### src/rtl/pingpong_bank_ctrl_pkg.sv
// Shared definitions for the ping-pong interleaver bank controller.
// Holds the default geometry and the read-side state encoding.
package wimax_pkg;

  localparam int BLOCK_LEN_DEF = 192;
  localparam int RAM_ADDR_W    = 9;

  typedef enum logic {
    RD_IDLE,
    RD_ACTIVE
  } rd_state_t;

endpackage

### src/rtl/pingpong_bank_ctrl_if.sv
// Handshake and RAM-address bundle between the bank controller and its neighbours.
// The controller uses the master view; upstream/consumer logic uses the slave view.
interface pingpong_bank_ctrl_if import wimax_pkg::*; #(
  parameter int ADDR_W = RAM_ADDR_W
) ();

  logic              in_valid;
  logic              in_ready;
  logic              wren;
  logic [ADDR_W-1:0] wraddress;
  logic              out_ready;
  logic              rden;
  logic [ADDR_W-1:0] rdaddress;
  logic              out_valid;
  logic              out_last;
  logic [1:0]        bank_full;
  logic              wr_bank;
  logic              rd_bank;

  modport master (
    input  in_valid, out_ready,
    output in_ready, wren, wraddress, rden, rdaddress,
           out_valid, out_last, bank_full, wr_bank, rd_bank
  );

  modport slave (
    output in_valid, out_ready,
    input  in_ready, wren, wraddress, rden, rdaddress,
           out_valid, out_last, bank_full, wr_bank, rd_bank
  );

endinterface

### src/rtl/pingpong_bank_ctrl_addr_gen.sv
// Per-side block walker: offset counter that wraps at the block end, flips the
// bank on wrap, and forms the RAM address as bank base plus offset.
module bank_addr_gen import wimax_pkg::*; #(
  parameter  int BLOCK_LEN = BLOCK_LEN_DEF,
  parameter  int ADDR_W    = RAM_ADDR_W,
  localparam int CNT_W     = $clog2(BLOCK_LEN)
) (
  input  logic              clk,
  input  logic              reset,
  input  logic              en,
  output logic              bank,
  output logic [ADDR_W-1:0] addr,
  output logic              done
);

  localparam logic [CNT_W-1:0]  LAST  = CNT_W'(BLOCK_LEN - 1);
  localparam logic [ADDR_W-1:0] BASE1 = ADDR_W'(BLOCK_LEN);

  logic [CNT_W-1:0] cnt;

  assign done = en & (cnt == LAST);
  assign addr = (bank ? BASE1 : '0) + ADDR_W'(cnt);

  always_ff @(posedge clk) begin
    if (reset) begin
      cnt  <= '0;
      bank <= 1'b0;
    end else if (en) begin
      if (cnt == LAST) begin
        cnt  <= '0;
        bank <= ~bank;
      end else begin
        cnt <= cnt + 1'b1;
      end
    end
  end

  a_cnt_range: assert property (@(posedge clk) disable iff (reset) cnt <= LAST);

endmodule

### src/rtl/pingpong_bank_ctrl.sv
// Ping-pong bank controller: the write side fills one bank while the read side
// drains the other; per-bank full flags hand blocks from writer to reader.
module pingpong_bank_ctrl import wimax_pkg::*; #(
  parameter int BLOCK_LEN = BLOCK_LEN_DEF,
  parameter int ADDR_W    = RAM_ADDR_W,
  parameter int RAM_LAT   = 1
) (
  input logic                  clk,
  input logic                  reset,
  pingpong_bank_ctrl_if.master bus
);

  logic [1:0]         bank_full;
  logic [1:0]         set_mask;
  logic [1:0]         clr_mask;
  logic               wr_bank;
  logic               rd_bank;
  logic               in_ready;
  logic               wren;
  logic               rden;
  logic               wr_done;
  logic               rd_done;
  logic [ADDR_W-1:0]  wraddress;
  logic [ADDR_W-1:0]  rdaddress;
  rd_state_t          state_q;
  rd_state_t          state_d;
  logic [RAM_LAT-1:0] vld_p;
  logic [RAM_LAT-1:0] last_p;

  assign in_ready = ~bank_full[wr_bank];
  assign wren     = bus.in_valid & in_ready;
  assign rden     = (state_q == RD_ACTIVE) & bus.out_ready;

  bank_addr_gen #(
    .BLOCK_LEN (BLOCK_LEN),
    .ADDR_W    (ADDR_W)
  ) u_wr_gen (
    .clk   (clk),
    .reset (reset),
    .en    (wren),
    .bank  (wr_bank),
    .addr  (wraddress),
    .done  (wr_done)
  );

  bank_addr_gen #(
    .BLOCK_LEN (BLOCK_LEN),
    .ADDR_W    (ADDR_W)
  ) u_rd_gen (
    .clk   (clk),
    .reset (reset),
    .en    (rden),
    .bank  (rd_bank),
    .addr  (rdaddress),
    .done  (rd_done)
  );

  // A finishing writer marks its bank full; a finishing reader frees its bank.
  // Both may fire in one cycle, always on opposite banks.
  assign set_mask = wr_done ? (2'b01 << wr_bank) : 2'b00;
  assign clr_mask = rd_done ? (2'b01 << rd_bank) : 2'b00;

  always_ff @(posedge clk) begin
    if (reset) begin
      bank_full <= 2'b00;
    end else begin
      bank_full <= (bank_full | set_mask) & ~clr_mask;
    end
  end

  always_ff @(posedge clk) begin
    if (reset) begin
      state_q <= RD_IDLE;
    end else begin
      state_q <= state_d;
    end
  end

  // Chaining straight into the next bank when it is already full keeps
  // back-to-back blocks bubble-free.
  always_comb begin
    state_d = state_q;
    case (state_q)
      RD_IDLE: begin
        if (bank_full[rd_bank]) begin
          state_d = RD_ACTIVE;
        end
      end
      RD_ACTIVE: begin
        if (rd_done) begin
          state_d = bank_full[~rd_bank] ? RD_ACTIVE : RD_IDLE;
        end
      end
      default: state_d = RD_IDLE;
    endcase
  end

  // out_valid/out_last ride alongside the RAM read latency
  if (RAM_LAT == 1) begin : g_lat1
    always_ff @(posedge clk) begin
      if (reset) begin
        vld_p  <= 1'b0;
        last_p <= 1'b0;
      end else begin
        vld_p  <= rden;
        last_p <= rd_done;
      end
    end
  end else begin : g_latn
    always_ff @(posedge clk) begin
      if (reset) begin
        vld_p  <= '0;
        last_p <= '0;
      end else begin
        vld_p  <= {vld_p[RAM_LAT-2:0], rden};
        last_p <= {last_p[RAM_LAT-2:0], rd_done};
      end
    end
  end

  assign bus.in_ready  = in_ready;
  assign bus.wren      = wren;
  assign bus.wraddress = wraddress;
  assign bus.rden      = rden;
  assign bus.rdaddress = rdaddress;
  assign bus.out_valid = vld_p[RAM_LAT-1];
  assign bus.out_last  = last_p[RAM_LAT-1];
  assign bus.bank_full = bank_full;
  assign bus.wr_bank   = wr_bank;
  assign bus.rd_bank   = rd_bank;

  a_no_set_clr_same_bank: assert property (@(posedge clk) disable iff (reset)
    (set_mask & clr_mask) == 2'b00);
  a_set_only_empty: assert property (@(posedge clk) disable iff (reset)
    wr_done |-> !bank_full[wr_bank]);
  a_clr_only_full: assert property (@(posedge clk) disable iff (reset)
    rd_done |-> bank_full[rd_bank]);

endmodule

### src/flat_wrapper.sv
// flat-port wrapper written by rule: the top's interface ports become plain ports
module pingpong_bank_ctrl_flat import wimax_pkg::*;
#(
  parameter int BLOCK_LEN = BLOCK_LEN_DEF,
  parameter int ADDR_W    = RAM_ADDR_W,
  parameter int RAM_LAT   = 1
)
  (clk, reset, bus_in_valid, bus_out_ready, bus_in_ready, bus_wren, bus_wraddress, bus_rden, bus_rdaddress, bus_out_valid, bus_out_last, bus_bank_full, bus_wr_bank, bus_rd_bank);
  pingpong_bank_ctrl_if #(.ADDR_W(ADDR_W)) bus_i ();
  input logic clk;
  input logic reset;
  input wire logic [$bits(bus_i.in_valid)-1:0] bus_in_valid;
  input wire logic [$bits(bus_i.out_ready)-1:0] bus_out_ready;
  output wire logic [$bits(bus_i.in_ready)-1:0] bus_in_ready;
  output wire logic [$bits(bus_i.wren)-1:0] bus_wren;
  output wire logic [$bits(bus_i.wraddress)-1:0] bus_wraddress;
  output wire logic [$bits(bus_i.rden)-1:0] bus_rden;
  output wire logic [$bits(bus_i.rdaddress)-1:0] bus_rdaddress;
  output wire logic [$bits(bus_i.out_valid)-1:0] bus_out_valid;
  output wire logic [$bits(bus_i.out_last)-1:0] bus_out_last;
  output wire logic [$bits(bus_i.bank_full)-1:0] bus_bank_full;
  output wire logic [$bits(bus_i.wr_bank)-1:0] bus_wr_bank;
  output wire logic [$bits(bus_i.rd_bank)-1:0] bus_rd_bank;
  assign bus_i.in_valid = bus_in_valid;
  assign bus_i.out_ready = bus_out_ready;
  assign bus_in_ready = bus_i.in_ready;
  assign bus_wren = bus_i.wren;
  assign bus_wraddress = bus_i.wraddress;
  assign bus_rden = bus_i.rden;
  assign bus_rdaddress = bus_i.rdaddress;
  assign bus_out_valid = bus_i.out_valid;
  assign bus_out_last = bus_i.out_last;
  assign bus_bank_full = bus_i.bank_full;
  assign bus_wr_bank = bus_i.wr_bank;
  assign bus_rd_bank = bus_i.rd_bank;
  pingpong_bank_ctrl #(.BLOCK_LEN(BLOCK_LEN), .ADDR_W(ADDR_W), .RAM_LAT(RAM_LAT)) u_core (.clk(clk), .reset(reset), .bus(bus_i));
endmodule
### config.mk
export PLATFORM = ihp-sg13g2
export DESIGN_NAME = pingpong_bank_ctrl_flat
export DESIGN_NICKNAME = d
export VERILOG_FILES = /design/src/rtl/pingpong_bank_ctrl_pkg.sv /design/src/rtl/pingpong_bank_ctrl_if.sv /design/src/rtl/pingpong_bank_ctrl_addr_gen.sv /design/src/rtl/pingpong_bank_ctrl.sv /design/src/flat_wrapper.sv
export SDC_FILE = /design/constraint.sdc
export NUM_CORES = 1
export LEC_CHECK = 0
export BUFFER_PORTS_ARGS = -buffer_cell sg13g2_buf_4
export CORE_MARGIN = 22
export CORE_UTILIZATION = 35
export CTS_BUF_LIST = sg13g2_buf_8
export CTS_CLUSTER_DIAMETER = 60
export DETAILED_ROUTE_END_ITERATION = 10
export GPL_ROUTABILITY_DRIVEN = 1
export SLEW_MARGIN = 10
export SYNTH_ARGS = -nofsm -noshare
export SYNTH_HDL_FRONTEND = slang
export SYNTH_SLANG_ARGS = --single-unit
export TNS_END_PERCENT = 5
### constraint.sdc
create_clock -name clk -period 1 [get_ports clk]
set_input_delay 0.2 -clock clk [delete_from_list [all_inputs] [get_ports clk]]
set_output_delay 0.2 -clock clk [all_outputs]
set_load 0.02 [all_outputs]
==> flow_summary.toml, run 1 <==
[cts]
cts_buffers = 5
cts_root_buf = "buf_8"
clock_tree.buffer_depth = 2
h-tree-depth = 2
clock_sinks = 23
cts_tree = "done"
clkTransAtPathRegs_ps = 30
clock_latency_ps = 140
cts_hold_buf = 0

[placement]
gp_congestion = 0.5109
hpwl_mm = 3.452
dp.cells = 198
numPortBuffers = 30

[critical_path]
crit_slowest_cell = "mux2_2"
path_max_fanout = 3
reg2reg_from = "u_core.u_wr_gen.bank"
critical_path.cell_chain = "mux2_2 > buf_2 > nor4_2 > nand2_1 > a221oi_1"
worst_ep_arrival_time_ps = 1010
max_stage_delay_ps = 190
cp-start-kind = "register"
end_kind = "register"
worstRegToRegCells = 5
reg2reg_slack_ps = -5
path_delay_family = "simple AND/OR/NAND/NOR gates"
r2r_end = "u_core.bus.bank_full[1]"
critPathBufInv = 1
crit_required_ps = 1000
worst-path-stages = 5
critPathKind = "register to register"

[sta]
drv_slew = 0
skew_ps = 3.585
finalCritPeriodShare = 1.005
worst_slew_pin_slew_ps = 197.9
max_freq_ghz = 0.9947
slew_headroom = 0.9211
rsz0062_at_grt = "yes"
fin_ws_ps = -5.288
period_minus_slack_ps = 1005
finalHoldViolations = 0
drv_fanout = 0
setup-violations-final = 1
fin_tns_setup_ps = -5.288

[power_and_ir_drop]
ir_drop_v = 0.005355
powerDensity_nw_per_um2 = 623.8
cellLeakagePower_nw = 196.5
total_power_mw = 1.948
power.internal_mw = 1.665
p_seq_frac = 0.646
combPwrFrac = 0.038
clock_power_share = 0.316
swShare = 0.1449
p_switching_uw = 282.3

[job]
max_cap_violations = 0

[yosys]
synthFlopType = "dfrbpq_1"
synth.distinct_cells = 25
syn_avg_cell_area_um2 = 16.05
netlist_area_um2 = 2215
netlist_instances = 138
ys_seq_area_frac = 0.5086
synth-seq-cells = 23
synth_warnings = 1

[drt]
wl_mm = 4.305
drt_first_pass_iters = 4
initialDrtViolationCount = 28
wl_per_cell_um = 20.40
drtAntennaViolNets = 0
vias = 1050
vias_per_cell = 4.976
drc_errors = 0

[global_routing]
grt_pass1_wl_mm = 6.868
grt_max_degree = 9
grt_antenna_before_repair = 0
globalRouteOverflowTotal = 0
grt_use_total = 0.04031
first_global_vias = 1093

[layout]
area_delta_synth_final_pct = 40.95
multi_input_area_um2 = 938.0
drive_gt1_frac = 0.2417
nNetsFinal = 214
num_antenna_cells = 0
ff_latch_area_um2 = 1129
nFillCells = 348
finalNonFillerCells = 211

[min_path]
min_path_type = "input pin to register"
holdPathStages = 2
hold_path_end = "u_core.u_rd_gen.cnt[6]"
hp-start = "reset"

[status]
failed_checks = "negative setup slack"
status = "finished with violations"

[floorplan]
die_w_um = 123.6
initial_core_util = 0.3700
die_h_um = 123.6
taps = 0
ioPinCount = 31
coreArea_um2 = 5988
rows = 20
dieArea_um2 = 15270
## worst max-delay path by stage
stage | slack [ps] | end | start
6_report | -5 | u_core.bus.bank_full[1] | u_core.u_wr_gen.bank
5_1_grt | -70 | u_core.bus.bank_full[1] | u_core.u_wr_gen.bank
3_3_place_gp | -10 | u_core.u_wr_gen.cnt[7] | bus_in_valid
4_1_cts | 1 | bus_wren | u_core.u_wr_gen.bank
2_1_floorplan | -10 | u_core.u_wr_gen.cnt[0] | u_core.u_wr_gen.bank
3_5_place_dp | -40 | u_core.bus.bank_full[1] | bus_in_valid
## flip-flops by register name (all words and copies together), names as in the netlist
register,flops
u_core.state_q,1
u_core.u_rd_gen.cnt,8
u_core.u_wr_gen.bank,1
u_core.u_rd_gen.bank,1
u_core.bus.out_valid,1
u_core.bus.out_last,1
u_core.u_wr_gen.cnt,8
u_core.bus.bank_full,2
## layout by cell type, fill, tap and decap left out, types with 4 or more instances in the layout
master | synthesis | layout
buf_8 | 0 | 8
tiehi | 1 | 23
nand2b_1 | 4 | 4
a21oi_1 | 5 | 5
nand2_1 | 7 | 7
buf_1 | 16 | 22
nand3_1 | 4 | 4
xor2_1 | 5 | 5
xnor2_1 | 13 | 13
buf_4 | 0 | 29
nor2b_1 | 5 | 4
buf_2 | 1 | 6
dfrbpq_1 | 23 | 22
nor2_1 | 21 | 20
inv_1 | 9 | 12
## metal layers
layer	track usage	wire [um]	vias to the layer above
Metal1	-	-	582
Metal2	0.1127	2604	458
Metal3	0.05582	1673	10
Metal4	0	28	0
Metal5	0	0	-
## power groups by stage
stage	registers, mW	clock network (mW)	logic, mW
after floorplan	1.27	0	0.0354
after global placement	1.27	0	0.0673
after detailed placement	1.27	0	0.0687
after CTS	1.26	0.628	0.0713
after global routing	1.26	0.663	0.0821
final	1.26	0.616	0.0741
## synth_stat cells, drive strengths merged, types with 4 or more instances
library cell | n | area share
a21oi | 5 | 0.020
buf | 17 | 0.057
dfrbpq | 23 | 0.51
inv | 9 | 0.022
nand2 | 7 | 0.023
nand2b | 4 | 0.016
nand3 | 4 | 0.016
nor2 | 21 | 0.069
nor2b | 5 | 0.020
nor3 | 6 | 0.025
xnor2 | 13 | 0.085
xor2 | 5 | 0.033
## cell type report
cell class / instances / area share
repair buffers: 60 / 0.2260
clock buffers: 5 / 0.03777
multi-input cells: 88 / 0.3004
flip-flops and latches: 23 / 0.3614
clock inverters: 3 / 0.005230
tie cells: 23 / 0.05346
inverters: 9 / 0.01569
## stage by stage
stage,util,worst slack (ps),hold slack [ps],cell area (um2)
after floorplan,-,-11.91,306.3,2377
after global placement,0.4821,-13.91,323.9,2887
after detailed placement,0.4821,-42.82,337.8,2887
after CTS,0.5148,0.9796,215.9,3083
after global routing,0.5215,-74.26,215.6,3123
final,0.5215,-5.288,222.0,3123
## cells by family after synthesis
logic type                count (synthesis)  synth area share
muxes                                     1          0.008190
DFF                                      23            0.5086
xor gates and xnor gates                 18            0.1179
AOI/OAI and AO/OA                         9           0.03931
and+or+nand+nor                          60            0.2441
other                                     1          0.003276
buffers and inverters                    26           0.07862
## what timing repair did
action / CTS / global route
setup buffers: 4 / 1
gates resized for setup: 6 / 8
endpoints found under the setup margin: 3 / 14
hold endpoints to repair: 0 / 0
pin swaps: 1 / 3
No activity file was read; power rests on OpenSTA's default activity.
==> run 2: changes to the inputs <==
--- a/config.mk
+++ b/config.mk
@@ -12,6 +12,7 @@
 export CTS_CLUSTER_DIAMETER = 60
 export DETAILED_ROUTE_END_ITERATION = 10
 export GPL_ROUTABILITY_DRIVEN = 1
+export PLACE_DENSITY = 0.59
 export SLEW_MARGIN = 10
 export SYNTH_ARGS = -nofsm -noshare
 export SYNTH_HDL_FRONTEND = slang
==> run 2 against run 1 <==
  * The run still ends with negative setup slack unresolved
  * Count of clock-buffer cells in the layout unchanged
  * Sequential power about the same
  * Cell count up 0.47%
  * Routed wire length down 5.2%
  * Critical path type is now register to output port
  * Highest routed layer unchanged
==> flow_summary.toml, run 2 (same netlist as run 1, synthesis figures left out) <==
[cts]
cts_buffers = 5
clock_latency_ps = 140
cts_tree = "done"
cts_root_buf = "buf_8"
clock_sinks = 23
clkTransAtPathRegs_ps = 30
h-tree-depth = 2
clock_tree.buffer_depth = 2

[sta]
rsz0062_at_grt = "yes"
drv_fanout = 0
skew_ps = 3.541
max_freq_ghz = 0.9965
finalHoldViolations = 0
fin_ws_ps = -3.524
worst_slew_pin_slew_ps = 184.8
setup-violations-final = 1
period_minus_slack_ps = 1004
slew_headroom = 0.9263
finalCritPeriodShare = 1.004
drv_slew = 0

[critical_path]
crit_slowest_cell = "mux2_2"
cp_common_cell = "buf_8"
max_stage_delay_ps = 210
critPathKind = "register to output port"
cp-start-kind = "register"
critical_path.cell_chain = "mux2_2 > buf_8 > nor2_2 > buf_8"
reg2reg_slack_ps = 50
worst_ep_arrival_time_ps = 800
path_max_fanout = 4
crit_required_ps = 800
end_kind = "output port"

[placement]
hpwl_mm = 3.349
gp_congestion = 0.5129
numPortBuffers = 30
dp.cells = 201
placed_area_um2 = 2899

[layout]
final_cell_mix = "29 x buf_4, 24 x buf_1, 23 x tiehi"
area_delta_synth_final_pct = 40.29
finalNonFillerCells = 212
largest_registers = "u_core.u_rd_gen.cnt: 8 flops, u_core.u_wr_gen.cnt: 8 flops, u_core.bus.bank_full: 2 flops"
fin_area_um2 = 3108
final_common_cell = "buf_4"
drive_gt1_frac = 0.2264
nNetsFinal = 215
nFillCells = 357
num_antenna_cells = 0

[min_path]
min_path_type = "input pin to register"

[power_and_ir_drop]
swShare = 0.1417
p_switching_uw = 274.4
powerDensity_nw_per_um2 = 623.3
combPwrFrac = 0.036
cellLeakagePower_nw = 196.3
total_power_mw = 1.937
clock_power_share = 0.315
ir_drop_v = 0.007082
power.internal_mw = 1.663
p_seq_frac = 0.649

[global_routing]
grt_pass1_wl_mm = 6.775
busiest_layer = "Metal2"
globalRouteOverflowTotal = 0
grt_antenna_before_repair = 0
use_metal2 = 0.1063
use_metal4 = 0
first_global_vias = 1130
gr-usage-metal3 = 0.06019
grt_use_total = 0.04018
grt_max_degree = 9

[drt]
initialDrtViolationCount = 47
drc_errors = 0
wl_mm = 4.081
wl_per_cell_um = 19.25
drt_first_pass_iters = 4
vias = 1022
vias_per_cell = 4.821
drtAntennaViolNets = 0

[floorplan]
coreArea_um2 = 5988
taps = 0
rows = 20
die_w_um = 123.6
die_h_um = 123.6
initial_core_util = 0.3700
dieArea_um2 = 15270
ioPinCount = 31

[job]
max_cap_violations = 0

[status]
failed_checks = "negative setup slack"
status = "finished with violations"
## run 2: cell types whose count changed in the layout (fill, tap and decap cells not counted)
| cell | delta |
|---|---|
| nor3_1 | +3 |
| nor3_2 | -3 |
| buf_1 | +2 |
| buf_2 | -1 |
| dfrbpq_1 | -1 |
| dfrbpq_2 | +1 |
## run 2: through the flow
stage / hold WS (ps) / setup TNS (ps) / setup WS, ps / util
global placement: 326.7 / -25.33 / -14.82 / 0.4842
global route: 216.1 / -135.9 / -47.88 / 0.5191
CTS: 214.0 / -7.034 / -7.034 / 0.5133
finish: 217.0 / -3.524 / -3.524 / 0.5191
detailed placement: 342.5 / -196.1 / -69.38 / 0.4842
floorplan: 306.3 / -20.49 / -11.91 / -
## run 2: layer usage
layer | vias to the layer above | wire length (um) | part of all wire
Metal4 | 0 | 39 | 0.0096
Metal5 | - | 0 | 0
Metal1 | 581 | - | -
Metal2 | 433 | 2338 | 0.57
Metal3 | 8 | 1702 | 0.42
## run 2: what timing repair did
item	4_1_cts	5_1_grt
hold buffers	0	0
pin swaps	1	5
resized for setup	6	5
setup buffers	1	2
setup endpoints to repair	2	12
gates cloned	0	0
## run 2: cell type report
type,count,area [um2],area share
Sequential cell,23,1130,0.3637
Multi-Input combinational cell,88,916.3,0.2948
Timing Repair Buffer,61,711.2,0.2288
Tie cell,23,166.9,0.05371
Clock buffer,5,117.9,0.03795
Inverter,9,48.99,0.01576
Clock inverter,3,16.33,0.005254
## run 2: path summary, 6_finish.rpt
kind / startpoint / endpoint / depth (start not counted)
max: u_core.u_wr_gen.bank / bus_wren / 4
min: reset / u_core.bus.out_valid / 2
max reg2reg: u_core.u_wr_gen.bank / u_core.bus.bank_full[1] / 4
min reg2reg: u_core.u_rd_gen.cnt[7] / u_core.u_rd_gen.cnt[7] / 2
## run 2: critical path: cells and delay by family, from the launching register on
kind / cells / cell delay (ps)
mux: 1 / 210
flops: 1 / 190
buf+inv: 2 / 190
simple gates: 1 / 80
## run 2: power by group through the flow
stage	combinational [mW]	sequential (mW)	clock (mW)
after floorplan	0.0354	1.27	0
after global placement	0.0647	1.27	0
after detailed placement	0.0652	1.27	0
after CTS	0.0688	1.26	0.630
after global routing	0.0776	1.26	0.669
final	0.0693	1.26	0.610
==> run 3: changes to the inputs <==
--- a/config.mk
+++ b/config.mk
@@ -8,7 +8,6 @@
 export BUFFER_PORTS_ARGS = -buffer_cell sg13g2_buf_4
 export CORE_MARGIN = 22
 export CORE_UTILIZATION = 35
-export CTS_BUF_LIST = sg13g2_buf_8
 export CTS_CLUSTER_DIAMETER = 60
 export DETAILED_ROUTE_END_ITERATION = 10
 export GPL_ROUTABILITY_DRIVEN = 1
==> run 3 against run 2 <==
  * Worst hold slack worse by 51 ps
  * Core utilization is 0.24 points higher
  * First-iteration DRC count is 26% higher
  * Maximum frequency is 3.5% lower
  * Power is 10% lower
  * Critical path type unchanged
  * Count of clock-buffer cells in the layout is 2 higher
  * Sequential share of layout area is 0.053 points lower
  * Via count is 0.29% lower
  * The flow still finishes with violations (negative setup slack)
==> flow_summary.toml, run 3 (same netlist as run 1, synthesis figures left out) <==
[status]
status = "finished with violations"
failed_checks = "negative setup slack"

[floorplan]
dieArea_um2 = 15270
coreArea_um2 = 5988
initial_core_util = 0.3700
die_w_um = 123.6
taps = 0
ioPinCount = 31
die_h_um = 123.6
rows = 20

[critical_path]
cp-start-kind = "register"
critPathKind = "register to output port"
end_kind = "output port"
crit_required_ps = 800
worst_ep_arrival_time_ps = 840
path_max_fanout = 3
worstRegToRegCells = 6

[power_and_ir_drop]
clock_power_share = 0.238
p_seq_frac = 0.721
p_switching_uw = 247.8
ir_drop_v = 0.003631
powerDensity_nw_per_um2 = 556.7
swShare = 0.1426
power.internal_mw = 1.490
combPwrFrac = 0.041
cellLeakagePower_nw = 197.3

[sta]
finalHoldViolations = 0
rsz0062_at_grt = "yes"
drv_fanout = 0
fin_ws_ps = -39.43
period_minus_slack_ps = 1039
setup-violations-final = 1
max_freq_ghz = 0.9621
drv_slew = 0
worst_hold_slack_ps = 166.3
finalCritPeriodShare = 1.039
slew_headroom = 0.9277
skew_ps = 5.348
worst_slew_pin_slew_ps = 181.4

[layout]
area_delta_synth_final_pct = 40.95
finalNonFillerCells = 214
num_antenna_cells = 0
drive_gt1_frac = 0.2570
final_cell_mix = "35 x buf_4, 26 x buf_1, 23 x tiehi"
largest_registers = "u_core.u_rd_gen.cnt: 8 flops, u_core.u_wr_gen.cnt: 8 flops, u_core.bus.bank_full: 2 flops"
final_common_cell = "buf_4"
nNetsFinal = 217

[global_routing]
grt_antenna_before_repair = 0
grt_use_total = 0.04123
grt_pass1_wl_mm = 6.919
first_global_vias = 1152
grt_max_degree = 9
globalRouteOverflowTotal = 0

[placement]
gp_congestion = 0.5129
hpwl_mm = 3.349
dp.cells = 201
numPortBuffers = 30

[cts]
clkTransAtPathRegs_ps = 40
cts_hold_buf = 0
cts_buffers = 5
h-tree-depth = 2
clock_sinks = 23
clock_latency_ps = 190
cts_tree = "done"
clock_tree.buffer_depth = 2
cts_root_buf = "buf_4"

[drt]
wl_metal3_mm = 1.736
wl_metal2_mm = 2.419
vias_per_cell = 4.762
drt_first_pass_iters = 4
drtAntennaViolNets = 0
dr_wl_metal4_um = 10
vias = 1019
initialDrtViolationCount = 59
wl_per_cell_um = 19.47
wl_mm = 4.166
drc_errors = 0

[min_path]
holdPathStages = 2
min_path_type = "input pin to register"

[job]
max_cap_violations = 0
## run 3: cell count changes in the layout (fill, tap and decap cells not counted), moves of 2 or more
cell | previous run | this run
buf_1 | 24 | 26
buf_4 | 29 | 35
buf_8 | 8 | 4
dfrbpq_1 | 21 | 19
dfrbpq_2 | 2 | 4
inv_1 | 12 | 10
## run 3: layout make-up
| type | count | area (um2) |
|---|---|---|
| fillers | 347 | 2865 |
| flip-flops and latches | 23 | 1134 |
| multi-input cells | 88 | 930.8 |
| repair buffers | 63 | 749.3 |
| tie cells | 23 | 166.9 |
| clock buffers | 7 | 87.09 |
| inverters | 9 | 48.99 |
| clock inverters | 1 | 5.443 |
## run 3: per-layer routing
layer   share of wire  track usage
Metal2           0.58       0.1097
Metal3           0.42      0.06134
Metal4         0.0024            0
Metal5              0            0
## run 3: power groups by stage
| stage | clock, mW | sequential, mW | combinational (mW) |
|---|---|---|---|
| floorplan | 0 | 1.27 | 0.0354 |
| global placement | 0 | 1.27 | 0.0647 |
| detailed placement | 0 | 1.27 | 0.0652 |
| CTS | 0.431 | 1.25 | 0.0703 |
| global route | 0.472 | 1.25 | 0.0796 |
| finish | 0.415 | 1.25 | 0.0710 |
## run 3: critical path, cell delays in order, from the launching register on
cell and delay, ps:
dfrbpq_2 190, mux2_2 200, buf_8 90, nor2_2 80, buf_8 100
## run 3: timing repair
action / 4_1_cts / 5_1_grt
endpoints found under the hold margin: 0 / 0
gates resized for setup: 10 / 9
pin swaps: 2 / 3
endpoints found under the setup margin: 6 / 19
setup buffers: 5 / 1
## run 3: worst paths after layout
check | start | to | slack, ps
worst max register to register | u_core.u_wr_gen.bank | u_core.u_wr_gen.cnt[7] | 20
worst min-delay path | reset | u_core.bus.out_valid | 170
worst max-delay path | u_core.u_wr_gen.bank | bus_wren | -40
worst min register to register | u_core.u_rd_gen.cnt[3] | u_core.u_rd_gen.cnt[3] | 350
## run 3: per-stage QoR
stage | instance area [um2] | util | setup slack (ps) | TNS, ps | power [mW]
floorplan | 2377 | - | -11.91 | -20.49 | 1.307
global placement | 2899 | 0.4842 | -14.82 | -25.33 | 1.334
detailed placement | 2899 | 0.4842 | -69.38 | -196.1 | 1.334
CTS | 3090 | 0.5161 | -46.29 | -82.20 | 1.753
finish | 3123 | 0.5215 | -39.43 | -39.43 | 1.738
global route | 3123 | 0.5215 | -95.55 | -530.0 | 1.802
